## src/rtl/list_arbiter.sv

```systemverilog
// Two-client arbiter sharing one upstream list iterator. Each client request
// fetches the next element; once the list is exhausted, clients get invalid answers locally.
module list_arbiter #(
  parameter int WIDTH = 8
) (
  input  logic             clock,
  input  logic             reset_n,
  input  logic             ready,
  output logic             list_req,
  input  logic             list_ack,
  input  logic [WIDTH-1:0] list_value,
  input  logic             list_value_valid,
  input  logic             clientA_req,
  input  logic             clientB_req,
  output logic             clientA_ack,
  output logic             clientB_ack,
  output logic [WIDTH-1:0] clientA_value,
  output logic [WIDTH-1:0] clientB_value,
  output logic             clientA_value_valid,
  output logic             clientB_value_valid
);

  typedef enum logic [1:0] {IDLE, ISSUE, GAP} state_t;

  state_t state;
  logic   grant_b;
  logic   prio_b;
  logic   pend_a;
  logic   pend_b;
  logic   exhausted;
  logic   req_a_q;
  logic   req_b_q;

  logic   edge_a;
  logic   edge_b;
  logic   pick_b;
  logic   any_pend;

  assign edge_a   = clientA_req & ~req_a_q;
  assign edge_b   = clientB_req & ~req_b_q;
  assign any_pend = pend_a | pend_b;
  assign pick_b   = (pend_a & pend_b) ? prio_b : pend_b;

  always_ff @(posedge clock or negedge reset_n) begin
    if (!reset_n) begin
      state               <= IDLE;
      grant_b             <= 1'b0;
      prio_b              <= 1'b0;
      pend_a              <= 1'b0;
      pend_b              <= 1'b0;
      exhausted           <= 1'b0;
      req_a_q             <= 1'b0;
      req_b_q             <= 1'b0;
      list_req            <= 1'b0;
      clientA_ack         <= 1'b0;
      clientB_ack         <= 1'b0;
      clientA_value       <= '0;
      clientB_value       <= '0;
      clientA_value_valid <= 1'b0;
      clientB_value_valid <= 1'b0;
    end else begin
      req_a_q     <= clientA_req;
      req_b_q     <= clientB_req;
      clientA_ack <= 1'b0;
      clientB_ack <= 1'b0;
      if (!ready) begin
        state               <= IDLE;
        prio_b              <= 1'b0;
        pend_a              <= 1'b0;
        pend_b              <= 1'b0;
        exhausted           <= 1'b0;
        list_req            <= 1'b0;
        clientA_value_valid <= 1'b0;
        clientB_value_valid <= 1'b0;
      end else begin
        // Edges while a flag is already set fold into it; clears below win.
        pend_a <= pend_a | edge_a;
        pend_b <= pend_b | edge_b;
        case (state)
          IDLE: begin
            if (any_pend) begin
              grant_b <= pick_b;
              if (exhausted) begin
                // Answer locally: ack with an invalid element, list untouched.
                prio_b <= ~prio_b;
                if (pick_b) begin
                  clientB_ack         <= 1'b1;
                  clientB_value_valid <= 1'b0;
                  pend_b              <= 1'b0;
                end else begin
                  clientA_ack         <= 1'b1;
                  clientA_value_valid <= 1'b0;
                  pend_a              <= 1'b0;
                end
              end else begin
                state    <= ISSUE;
                list_req <= 1'b1;
              end
            end
          end
          ISSUE: begin
            if (list_ack) begin
              list_req <= 1'b0;
              state    <= GAP;
              prio_b   <= ~grant_b;
              if (!list_value_valid) exhausted <= 1'b1;
              if (grant_b) begin
                clientB_ack         <= 1'b1;
                clientB_value       <= list_value;
                clientB_value_valid <= list_value_valid;
                pend_b              <= 1'b0;
              end else begin
                clientA_ack         <= 1'b1;
                clientA_value       <= list_value;
                clientA_value_valid <= list_value_valid;
                pend_a              <= 1'b0;
              end
            end
          end
          GAP:     state <= IDLE;
          default: state <= IDLE;
        endcase
      end
    end
  end

endmodule

```

## config.mk

```make
export PLATFORM = asap7
export DESIGN_NAME = list_arbiter
export DESIGN_NICKNAME = d
export VERILOG_FILES = /design/src/rtl/list_arbiter.sv
export SDC_FILE = /design/constraint.sdc
export NUM_CORES = 1
export LEC_CHECK = 0
export BUFFER_PORTS_ARGS = -buffer_cell BUFx2_ASAP7_75t_R
export CORE_ASPECT_RATIO = 1.25
export CORE_UTILIZATION = 54
export CORNER = BC
export CTS_CLUSTER_SIZE = 10
export DETAILED_ROUTE_END_ITERATION = 7
export PLACE_DENSITY = 0.87
export SLEW_MARGIN = 20
export SYNTH_ARGS = -nofsm -noshare
export SYNTH_HDL_FRONTEND = slang
export SYNTH_SLANG_ARGS = --single-unit
```

## constraint.sdc

```tcl
# times in ps, capacitances in fF
create_clock -name clock -period 170 [get_ports clock]
set_input_delay 25.5 -clock clock [delete_from_list [all_inputs] [get_ports clock]]
set_output_delay 25.5 -clock clock [all_outputs]
set_load 10 [all_outputs]
```

==> impl_metrics.yaml, run 1 <==
sta:
  final-hold-violation-count: 0
  drv_slew: 0
  setup_viol: 0
  worst_slew_pin_slew_ps: 94.4
  fin_skew_ps: 3.19
  relSlewSlack_pct: 70.5
  fin_setup_tns_ps: 0
  fmax_mhz: 6050
  min_period_ps: 165
  rsz0062_at_grt: "true"
  fin_crit_sh_pct: 97.2
power:
  vdd_drop_max_mv: 20.9
  power.total_mw: 1.24
  p_per_area_nw_per_um2: 44000
  p_leak_nw: 12.8
yosys:
  synth_compound_area_share_pct: 24.8
  synth_top_cell_by_area: "DFFASRHQNx1"
  ys_types: 20
  synth_comb_area_leader: "compound AO/OA/AOI/OAI gates"
  synth.avg_cell_area_um2: 0.145
  synth-xor-area-share_pct: 0
  ys_seq_elements: 30
  yosys_warnings: 1
  synth_fa_ha_area_share_pct: 0
  synth_top_area_share_pct: 53.4
  seq_area_frac_synth_pct: 53.4
  synthCells: 147
  synth_area_leaders: "DFFASRHQNx1 53%, OA21x2 9.1%, AO21x1 9.0%, INVx1 6.6%, AND3x1 2.9%"
  synth-simple-area-share_pct: 10.7
  syn_area_um2: 21.3
route:
  dr.pass1.iters: 4
  wire_per_inst_um: 1.38
  vias_per_cell: 5.58
  drc: 0
  via_count: 1568
  wirelength_um: 387
  postRouteAntennaNets: 0
  drtIter0Drc: 24
global_route:
  grt_pass1_wl_um: 654
  track_usage_pct: 7.44
  grt_overflow_total: 0
  grt_pass1_vias: 1515
  grt_start_max_net_pins: 31
clock_network:
  cts_tree: "built"
  cts_setup_buffers: 0
  clkSinkCount: 30
  cts_made_buffers: 5
  ctsHtreeMaxLevel: 2
  root_buffer: "BUFx2"
  clock_path_buffers: 2
  clk_latency_ps: 37
  clkTransAtPathRegs_ps: 21
critical_path:
  path_class: "register to register"
  worstSetupStartpointType: "register"
  cp_max_fo: 9
  cp.arrival_ps: 189
  path_cells: "AND2x4, AND3x1, BUFx6f, AO21x1, OA21x2"
  max_stage_delay_ps: 53
  critical-path-top-delay-family: "flip-flops"
  cp_slowest_cell: "DFFASRHQNx1"
  critPathCaptureType: "register"
  cp.required_ps: 194
  crit_buf_inv: 1
final_layout:
  final_common_cell: "BUFx2"
  syn_to_final_growth_pct: 32.1
  diodes: 0
  layout_common_cells: "48 x BUFx2, 32 x INVx1, 30 x DFFASRHQNx1, 30 x TIEHIx1, 22 x AO21x1"
  finalNetCount: 245
  fin_area_um2: 28.2
  drive_gt1_share_pct: 38.5
die:
  die_area_um2: 68.8
  fp.coreArea_um2: 37.5
  pin_count: 36
  initial_core_util_pct: 56.8
  die_h_um: 9.02
  fp-row-count: 25
  die_w_um: 7.62
min_path:
  hp-class: "primary input to async pin"
placed_design:
  io_buffers: 35
  dpl_cell_area_um2: 26.8
  gp_congestion: 0.488
  dp_hpwl_um: 307
status:
  status: "finished, final reports clean"
flow_run:
  maxCapViolCount: 0
through the flow:
stage | instances | hold WS [ps] | setup slack, ps | util, %
floorplan | 176 | 8.60 | 8.10 | -
global placement | 266 | 27.4 | 10.8 | 71.3
detailed placement | 266 | 27.5 | 8.56 | 71.3
CTS | 278 | 1.44 | 5.46 | 74.3
global route | 281 | 0.00843 | -0.161 | 75.0
finish | 281 | 0.512 | 4.80 | 75.0
what timing repair did:
action,in CTS,in global routing
hold buffers,4,3
endpoints found under the setup margin,0,1
resized for setup,0,1
hold endpoints to repair,2,3
path summary, 6_finish.rpt:
check | from | endpoint | slack [ps] | cells past startpoint
worst max register to register | state[1]$_DFFE_PN0P_ | clientA_value[5]$_DFFE_PN0P_ | 5 | 5
worst min register to register | list_req$_DFFE_PN0P_ | list_req$_DFFE_PN0P_ | 50 | 2
worst min-delay path | reset_n | clientB_value[2]$_DFFE_PN0P_ | 0.5 | 1
max in group asynchronous | reset_n | exhausted$_DFFE_PN0P_ | 148 | 1
min in group clock | list_value[6] | clientA_value[6]$_DFFE_PN0P_ | 2 | 2
worst max-delay path | state[1]$_DFFE_PN0P_ | clientA_value[5]$_DFFE_PN0P_ | 5 | 5
metal layers:
layer	wire, um	vias up	global-route usage [%]	share of wire [%]
M4	42	28	3.12	11
M6	0	0	0	0
M5	20	0	2.91	5.2
M3	202	102	15.7	52
M1	-	608	-	-
M7	0	-	0	0
M2	122	830	14.6	32
state kept, by name, summed over array words and instances (netlist names):
signal               flops
exhausted                1
pend_b                   1
clientA_ack              1
grant_b                  1
prio_b                   1
pend_a                   1
clientB_value_valid      1
clientB_value            8
list_req                 1
clientB_ack              1
req_a_q                  1
req_b_q                  1
clientA_value            8
clientA_value_valid      1
state                    2
report_power, final:
group          leakage (nW)  total, mW  internal (mW)  switching [mW]
clock                 0.641      0.200          0.113          0.0879
sequential             3.39      0.374          0.344          0.0305
combinational          8.80      0.665          0.239           0.426
cell type report:
cell class	count	area, um^2
inverter	32	1.40
tap	50	1.46
clock buffer	8	0.846
fill	201	9.37
sequential	30	11.4
timing repair buffer	53	4.14
multi-input combinational	78	7.64
tie	30	1.31
kinds of logic (layout without fill, tap and decap cells):
kind of cell / after synthesis / count (layout)
AO/OA/AOI/OAI: 53 / 53
buffers and inverters: 38 / 93
flip-flops: 30 / 30
other: 1 / 30
AND/OR/NAND/NOR: 25 / 25
synthesized netlist by cell type:
library cell / number
INVx1: 32
DFFASRHQNx1: 30
AO21x1: 22
OA21x2: 19
AND3x1: 7
AOI21x1: 5
NAND2x1: 5
BUFx6f: 4
OAI21x1: 4
AND2x2: 3
NOR2x1: 3
OR4x1: 3
OA211x2: 2
OR2x2: 2
AND2x4: 1
AO221x1: 1
BUFx12f: 1
BUFx2: 1
OR3x1: 1
TIEHIx1: 1
(Power assumes the default switching activity.)
==> run 2, diff against run 1 <==
--- a/config.mk
+++ b/config.mk
@@ -6,12 +6,14 @@
 export NUM_CORES = 1
 export LEC_CHECK = 0
 export BUFFER_PORTS_ARGS = -buffer_cell BUFx2_ASAP7_75t_R
+export CELL_PAD_IN_SITES_DETAIL_PLACEMENT = 1
+export CELL_PAD_IN_SITES_GLOBAL_PLACEMENT = 2
 export CORE_ASPECT_RATIO = 1.25
-export CORE_UTILIZATION = 54
+export CORE_UTILIZATION = 36
 export CORNER = BC
 export CTS_CLUSTER_SIZE = 10
 export DETAILED_ROUTE_END_ITERATION = 7
-export PLACE_DENSITY = 0.87
+export PLACE_DENSITY = 0.88
 export SLEW_MARGIN = 20
 export SYNTH_ARGS = -nofsm -noshare
 export SYNTH_HDL_FRONTEND = slang
==> impl_metrics.yaml, run 2 (synthesized netlist as in run 1, its figures left out) <==
power:
  p_per_area_nw_per_um2: 43400
  p_leak_nw: 12.9
  vdd_drop_max_mv: 5.59
sta:
  fmax_mhz: 6080
  whs_ps: 1.31
  final-hold-violation-count: 0
  worst_slew_pin_slew_ps: 97.9
  drv_slew: 0
  rsz0062_at_grt: "false"
  relSlewSlack_pct: 69.4
  setup_viol: 0
  fin_skew_ps: 2.91
  fin_crit_sh_pct: 96.7
  min_period_ps: 164
  fin_setup_tns_ps: 0
critical_path:
  cp_max_fo: 5
  timing.rr.end: "clientA_value_valid$_DFFE_PN0P_"
  critPathCaptureType: "register"
  worstSetupStartpointType: "register"
  r2r_cells: 6
  path_class: "register to register"
  cp.arrival_ps: 189
  cp.required_ps: 194
  rrSetupSlack_ps: 6
  reg2reg_from: "state[1]$_DFFE_PN0P_"
clock_network:
  cts_made_buffers: 5
  clkTransAtPathRegs_ps: 22
  ctsHtreeMaxLevel: 2
  clock_path_buffers: 2
  clkSinkCount: 30
  root_buffer: "BUFx2"
  cts_setup_buffers: 0
  clk_latency_ps: 37
  cts_tree: "built"
route:
  wirelength_um: 441
  dr.pass1.iters: 2
  wire_per_inst_um: 1.49
  postRouteAntennaNets: 0
  vias_per_cell: 5.30
  drtIter0Drc: 36
  via_count: 1564
  drc: 0
final_layout:
  finalNonFillerCells: 295
  syn_to_final_growth_pct: 34.2
  final_common_cell: "BUFx2"
  diodes: 0
  top_regs: "clientA_value: 8 flops, clientB_value: 8 flops, state: 2 flops"
  drive_gt1_share_pct: 38.6
  finalNetCount: 247
  layout_common_cells: "50 x BUFx2, 32 x INVx1, 30 x DFFASRHQNx1, 30 x TIEHIx1, 22 x AO21x1"
min_path:
  hp-class: "primary input to async pin"
die:
  initial_core_util_pct: 37.4
  die_h_um: 10.6
  die_w_um: 8.88
  fp.coreArea_um2: 56.9
  fp-row-count: 31
  pin_count: 36
  die_area_um2: 94.2
placed_design:
  io_buffers: 35
  dpl.cell_count: 278
  gp_congestion: 0.522
  dp_hpwl_um: 341
flow_run:
  maxCapViolCount: 0
global_route:
  track_usage_pct: 6.12
  grt_pass1_wl_um: 720
  grt_start_max_net_pins: 31
  grt_overflow_total: 0
  grt_pass1_vias: 1572
status:
  status: "finished, final reports clean"
==> run 2: changes by cell type in the layout (fill, tap and decap cells not counted) <==
cell     delta
BUFx2       +2
NAND2x2     -1
NAND2x1     +1
==> run 2: critical path, cell delays in order (launching register included) <==
cell and delay [ps]:
DFFASRHQNx1 47, BUFx3 19, INVx1 10, OR4x1 29, OAI21x1 11, AND3x1 21, OA21x2 15
==> run 2: worst max path at each step <==
stage / start / end / slack [ps] / cells after the start
2_1_floorplan: state[1]$_DFFE_PN0P_ / clientA_value[2]$_DFFE_PN0P_ / 8 / 6
5_1_grt: state[1]$_DFFE_PN0P_ / clientA_value_valid$_DFFE_PN0P_ / 2 / 6
3_5_place_dp: state[1]$_DFFE_PN0P_ / clientB_value_valid$_DFFE_PN0P_ / 8 / 6
6_report: state[1]$_DFFE_PN0P_ / clientA_value_valid$_DFFE_PN0P_ / 6 / 6
4_1_cts: state[1]$_DFFE_PN0P_ / clientA_value_valid$_DFFE_PN0P_ / 6 / 6
3_3_place_gp: state[1]$_DFFE_PN0P_ / clientB_value_valid$_DFFE_PN0P_ / 10 / 6
==> run 2: area by class of cell <==
type | count | area, um^2
Inverter | 32 | 1.40
Clock buffer | 8 | 0.846
Timing Repair Buffer | 55 | 4.29
Sequential cell | 30 | 11.4
Multi-Input combinational cell | 78 | 7.58
Tap cell | 62 | 1.81
Tie cell | 30 | 1.31
Fill cell | 410 | 28.3
==> run 2: what timing repair did <==
action,4_1_cts,5_1_grt
hold buffers,4,5
gates resized for setup,0,0
endpoints found under the hold margin,2,8
setup endpoints to repair,0,0
==> run 2: metrics by stage <==
step	cell area, um^2	power (mW)	util [%]	worst slack [ps]
finish	28.6	1.24	50.2	5.60
global route	28.6	1.28	50.2	1.55
CTS	28.2	1.25	49.6	6.06
detailed placement	27.1	1.05	47.6	8.20
global placement	27.1	1.04	47.6	10.0
floorplan	22.6	0.917	-	8.10
==> run 2: power breakdown <==
| group | switching, mW | leakage [nW] | total [mW] | internal, mW |
|---|---|---|---|---|
| Combinational | 0.423 | 8.84 | 0.664 | 0.240 |
| Clock | 0.0923 | 0.641 | 0.205 | 0.113 |
| Sequential | 0.0302 | 3.39 | 0.374 | 0.344 |
| Total | 0.546 | 12.9 | 1.24 | 0.696 |
==> run 2: per-layer routing <==
layer / wire length [um] / track usage [%] / up-vias / part of all wire [%]
M1: - / - / 612 / -
M2: 158 / 11.9 / 867 / 36
M3: 228 / 13.2 / 66 / 52
M4: 40 / 2.65 / 19 / 9.1
M5: 12 / 2.01 / 0 / 2.7
M6: 0 / 0 / 0 / 0
M7: 0 / 0 / - / 0
==> run 3, diff against run 2 <==
--- a/config.mk
+++ b/config.mk
@@ -8,7 +8,6 @@
 export BUFFER_PORTS_ARGS = -buffer_cell BUFx2_ASAP7_75t_R
 export CELL_PAD_IN_SITES_DETAIL_PLACEMENT = 1
 export CELL_PAD_IN_SITES_GLOBAL_PLACEMENT = 2
-export CORE_ASPECT_RATIO = 1.25
 export CORE_UTILIZATION = 36
 export CORNER = BC
 export CTS_CLUSTER_SIZE = 10
==> impl_metrics.yaml, run 3 (synthesized netlist as in run 1, its figures left out) <==
status:
  status: "finished, final reports clean"
global_route:
  grt_pass1_wl_um: 746
  grt_overflow_total: 0
  grt_pass1_vias: 1585
  grt_start_max_net_pins: 31
  track_usage_pct: 6.16
clock_network:
  clkTransAtPathRegs_ps: 21
  cts_resized: 0
  cts_setup_buffers: 0
  cts_made_buffers: 5
  clock_path_buffers: 2
  ctsHtreeMaxLevel: 2
  root_buffer: "BUFx2"
  cts_tree: "built"
  clkSinkCount: 30
  clk_latency_ps: 37
  ctsHoldBuffers: 4
route:
  dr.pass1.iters: 2
  via_count: 1571
  drc: 0
  vias_per_cell: 5.49
  postRouteAntennaNets: 0
  wirelength_um: 445
  drtIter0Drc: 19
  wire_per_inst_um: 1.56
flow_run:
  maxCapViolCount: 0
critical_path:
  path_cells: "BUFx3, INVx1, OR4x1, OAI21x1, AND3x1, OA21x2"
  critPathCaptureType: "register"
  max_stage_delay_ps: 47
  cp_max_fo: 5
  critical-path-top-delay-family: "simple AND/OR/NAND/NOR gates"
  cp.arrival_ps: 189
  worstSetupStartpointType: "register"
  cp_slowest_cell: "DFFASRHQNx1"
  path_depth: 6
  crit_buf_inv: 2
  cp.required_ps: 194
  path_class: "register to register"
  r2r_cells: 6
final_layout:
  finalNetCount: 244
  drive_gt1_share_pct: 37.8
  diodes: 0
  top_regs: "clientA_value: 8 flops, clientB_value: 8 flops, state: 2 flops"
  final_common_cell: "BUFx2"
  syn_to_final_growth_pct: 32.0
  layout_common_cells: "48 x BUFx2, 32 x INVx1, 30 x DFFASRHQNx1, 30 x TIEHIx1, 22 x AO21x1"
sta:
  relSlewSlack_pct: 69.6
  fin_skew_ps: 2.81
  fmax_mhz: 6070
  drv_slew: 0
  min_period_ps: 165
  fin_ws_ps: 5.21
  fin_crit_sh_pct: 96.9
  fin_setup_tns_ps: 0
  final-hold-violation-count: 0
  rsz0062_at_grt: "false"
  worst_slew_pin_slew_ps: 97.2
  setup_viol: 0
die:
  fp-row-count: 28
  fp.coreArea_um2: 58.0
  pin_count: 36
  die_area_um2: 94.0
  initial_core_util_pct: 36.8
  die_h_um: 9.69
  die_w_um: 9.69
power:
  vdd_drop_max_mv: 6.22
  p_leak_nw: 12.6
  p_per_area_nw_per_um2: 44100
placed_design:
  dpl_worst_slack_ps: 8.41
  dp_hpwl_um: 341
  gp_congestion: 0.537
  io_buffers: 35
min_path:
  hp-class: "primary input to async pin"
-- run 3: changes by cell type in the layout (fill, tap and decap cells not counted), sizes merged --
cell	before	now
BUF	63	60
-- run 3: final cells by class --
cell class / instances / area [um^2]
Timing Repair Buffer: 52 / 3.99
Clock buffer: 8 / 0.846
Tie cell: 30 / 1.31
Inverter: 32 / 1.40
Tap cell: 56 / 1.63
Sequential cell: 30 / 11.4
Multi-Input combinational cell: 78 / 7.58
Fill cell: 402 / 29.8
-- run 3: layer usage --
layer	up-vias	track usage (%)	wire [um]	share of wire, %
M7	-	0	0	0
M6	0	0	0	0
M5	0	2.20	15	3.4
M4	20	2.36	32	7.2
M3	75	12.0	218	49
M2	870	13.5	179	40
M1	606	-	-	-
-- run 3: metrics by stage --
stage	utilization [%]	cells	hold slack, ps	power (mW)	instance area (um^2)
after global placement	46.2	271	27.3	1.04	26.8
final	48.5	286	1.50	1.24	28.1
after floorplan	-	176	8.60	0.917	22.6
after global routing	48.5	286	0.0569	1.28	28.1
after detailed placement	46.2	271	27.5	1.04	26.8
after CTS	48.2	283	1.21	1.25	27.9
-- run 3: worst register-to-register path: stages, from the launching register on --
cell and delay (ps):
DFFASRHQNx1 47, BUFx3 19, INVx1 10, OR4x1 30, OAI21x1 11, AND3x1 21, OA21x2 15
-- run 3: where the power goes --
group          leakage (nW)  internal [mW]  switching [mW]
Clock                 0.641          0.113          0.0925
Combinational          8.58          0.236           0.425
Sequential             3.39          0.344          0.0301
-- run 3: path summary, 6_finish.rpt --
path	slack (ps)	endpoint	start
max	5	clientB_value_valid$_DFFE_PN0P_	state[1]$_DFFE_PN0P_
min	2	clientA_value[4]$_DFFE_PN0P_	reset_n
max reg2reg	5	clientB_value_valid$_DFFE_PN0P_	state[1]$_DFFE_PN0P_
min reg2reg	50	list_req$_DFFE_PN0P_	list_req$_DFFE_PN0P_
max in group asynchronous	147	exhausted$_DFFE_PN0P_	reset_n
min in group clock	2	clientA_value[0]$_DFFE_PN0P_	list_value[0]
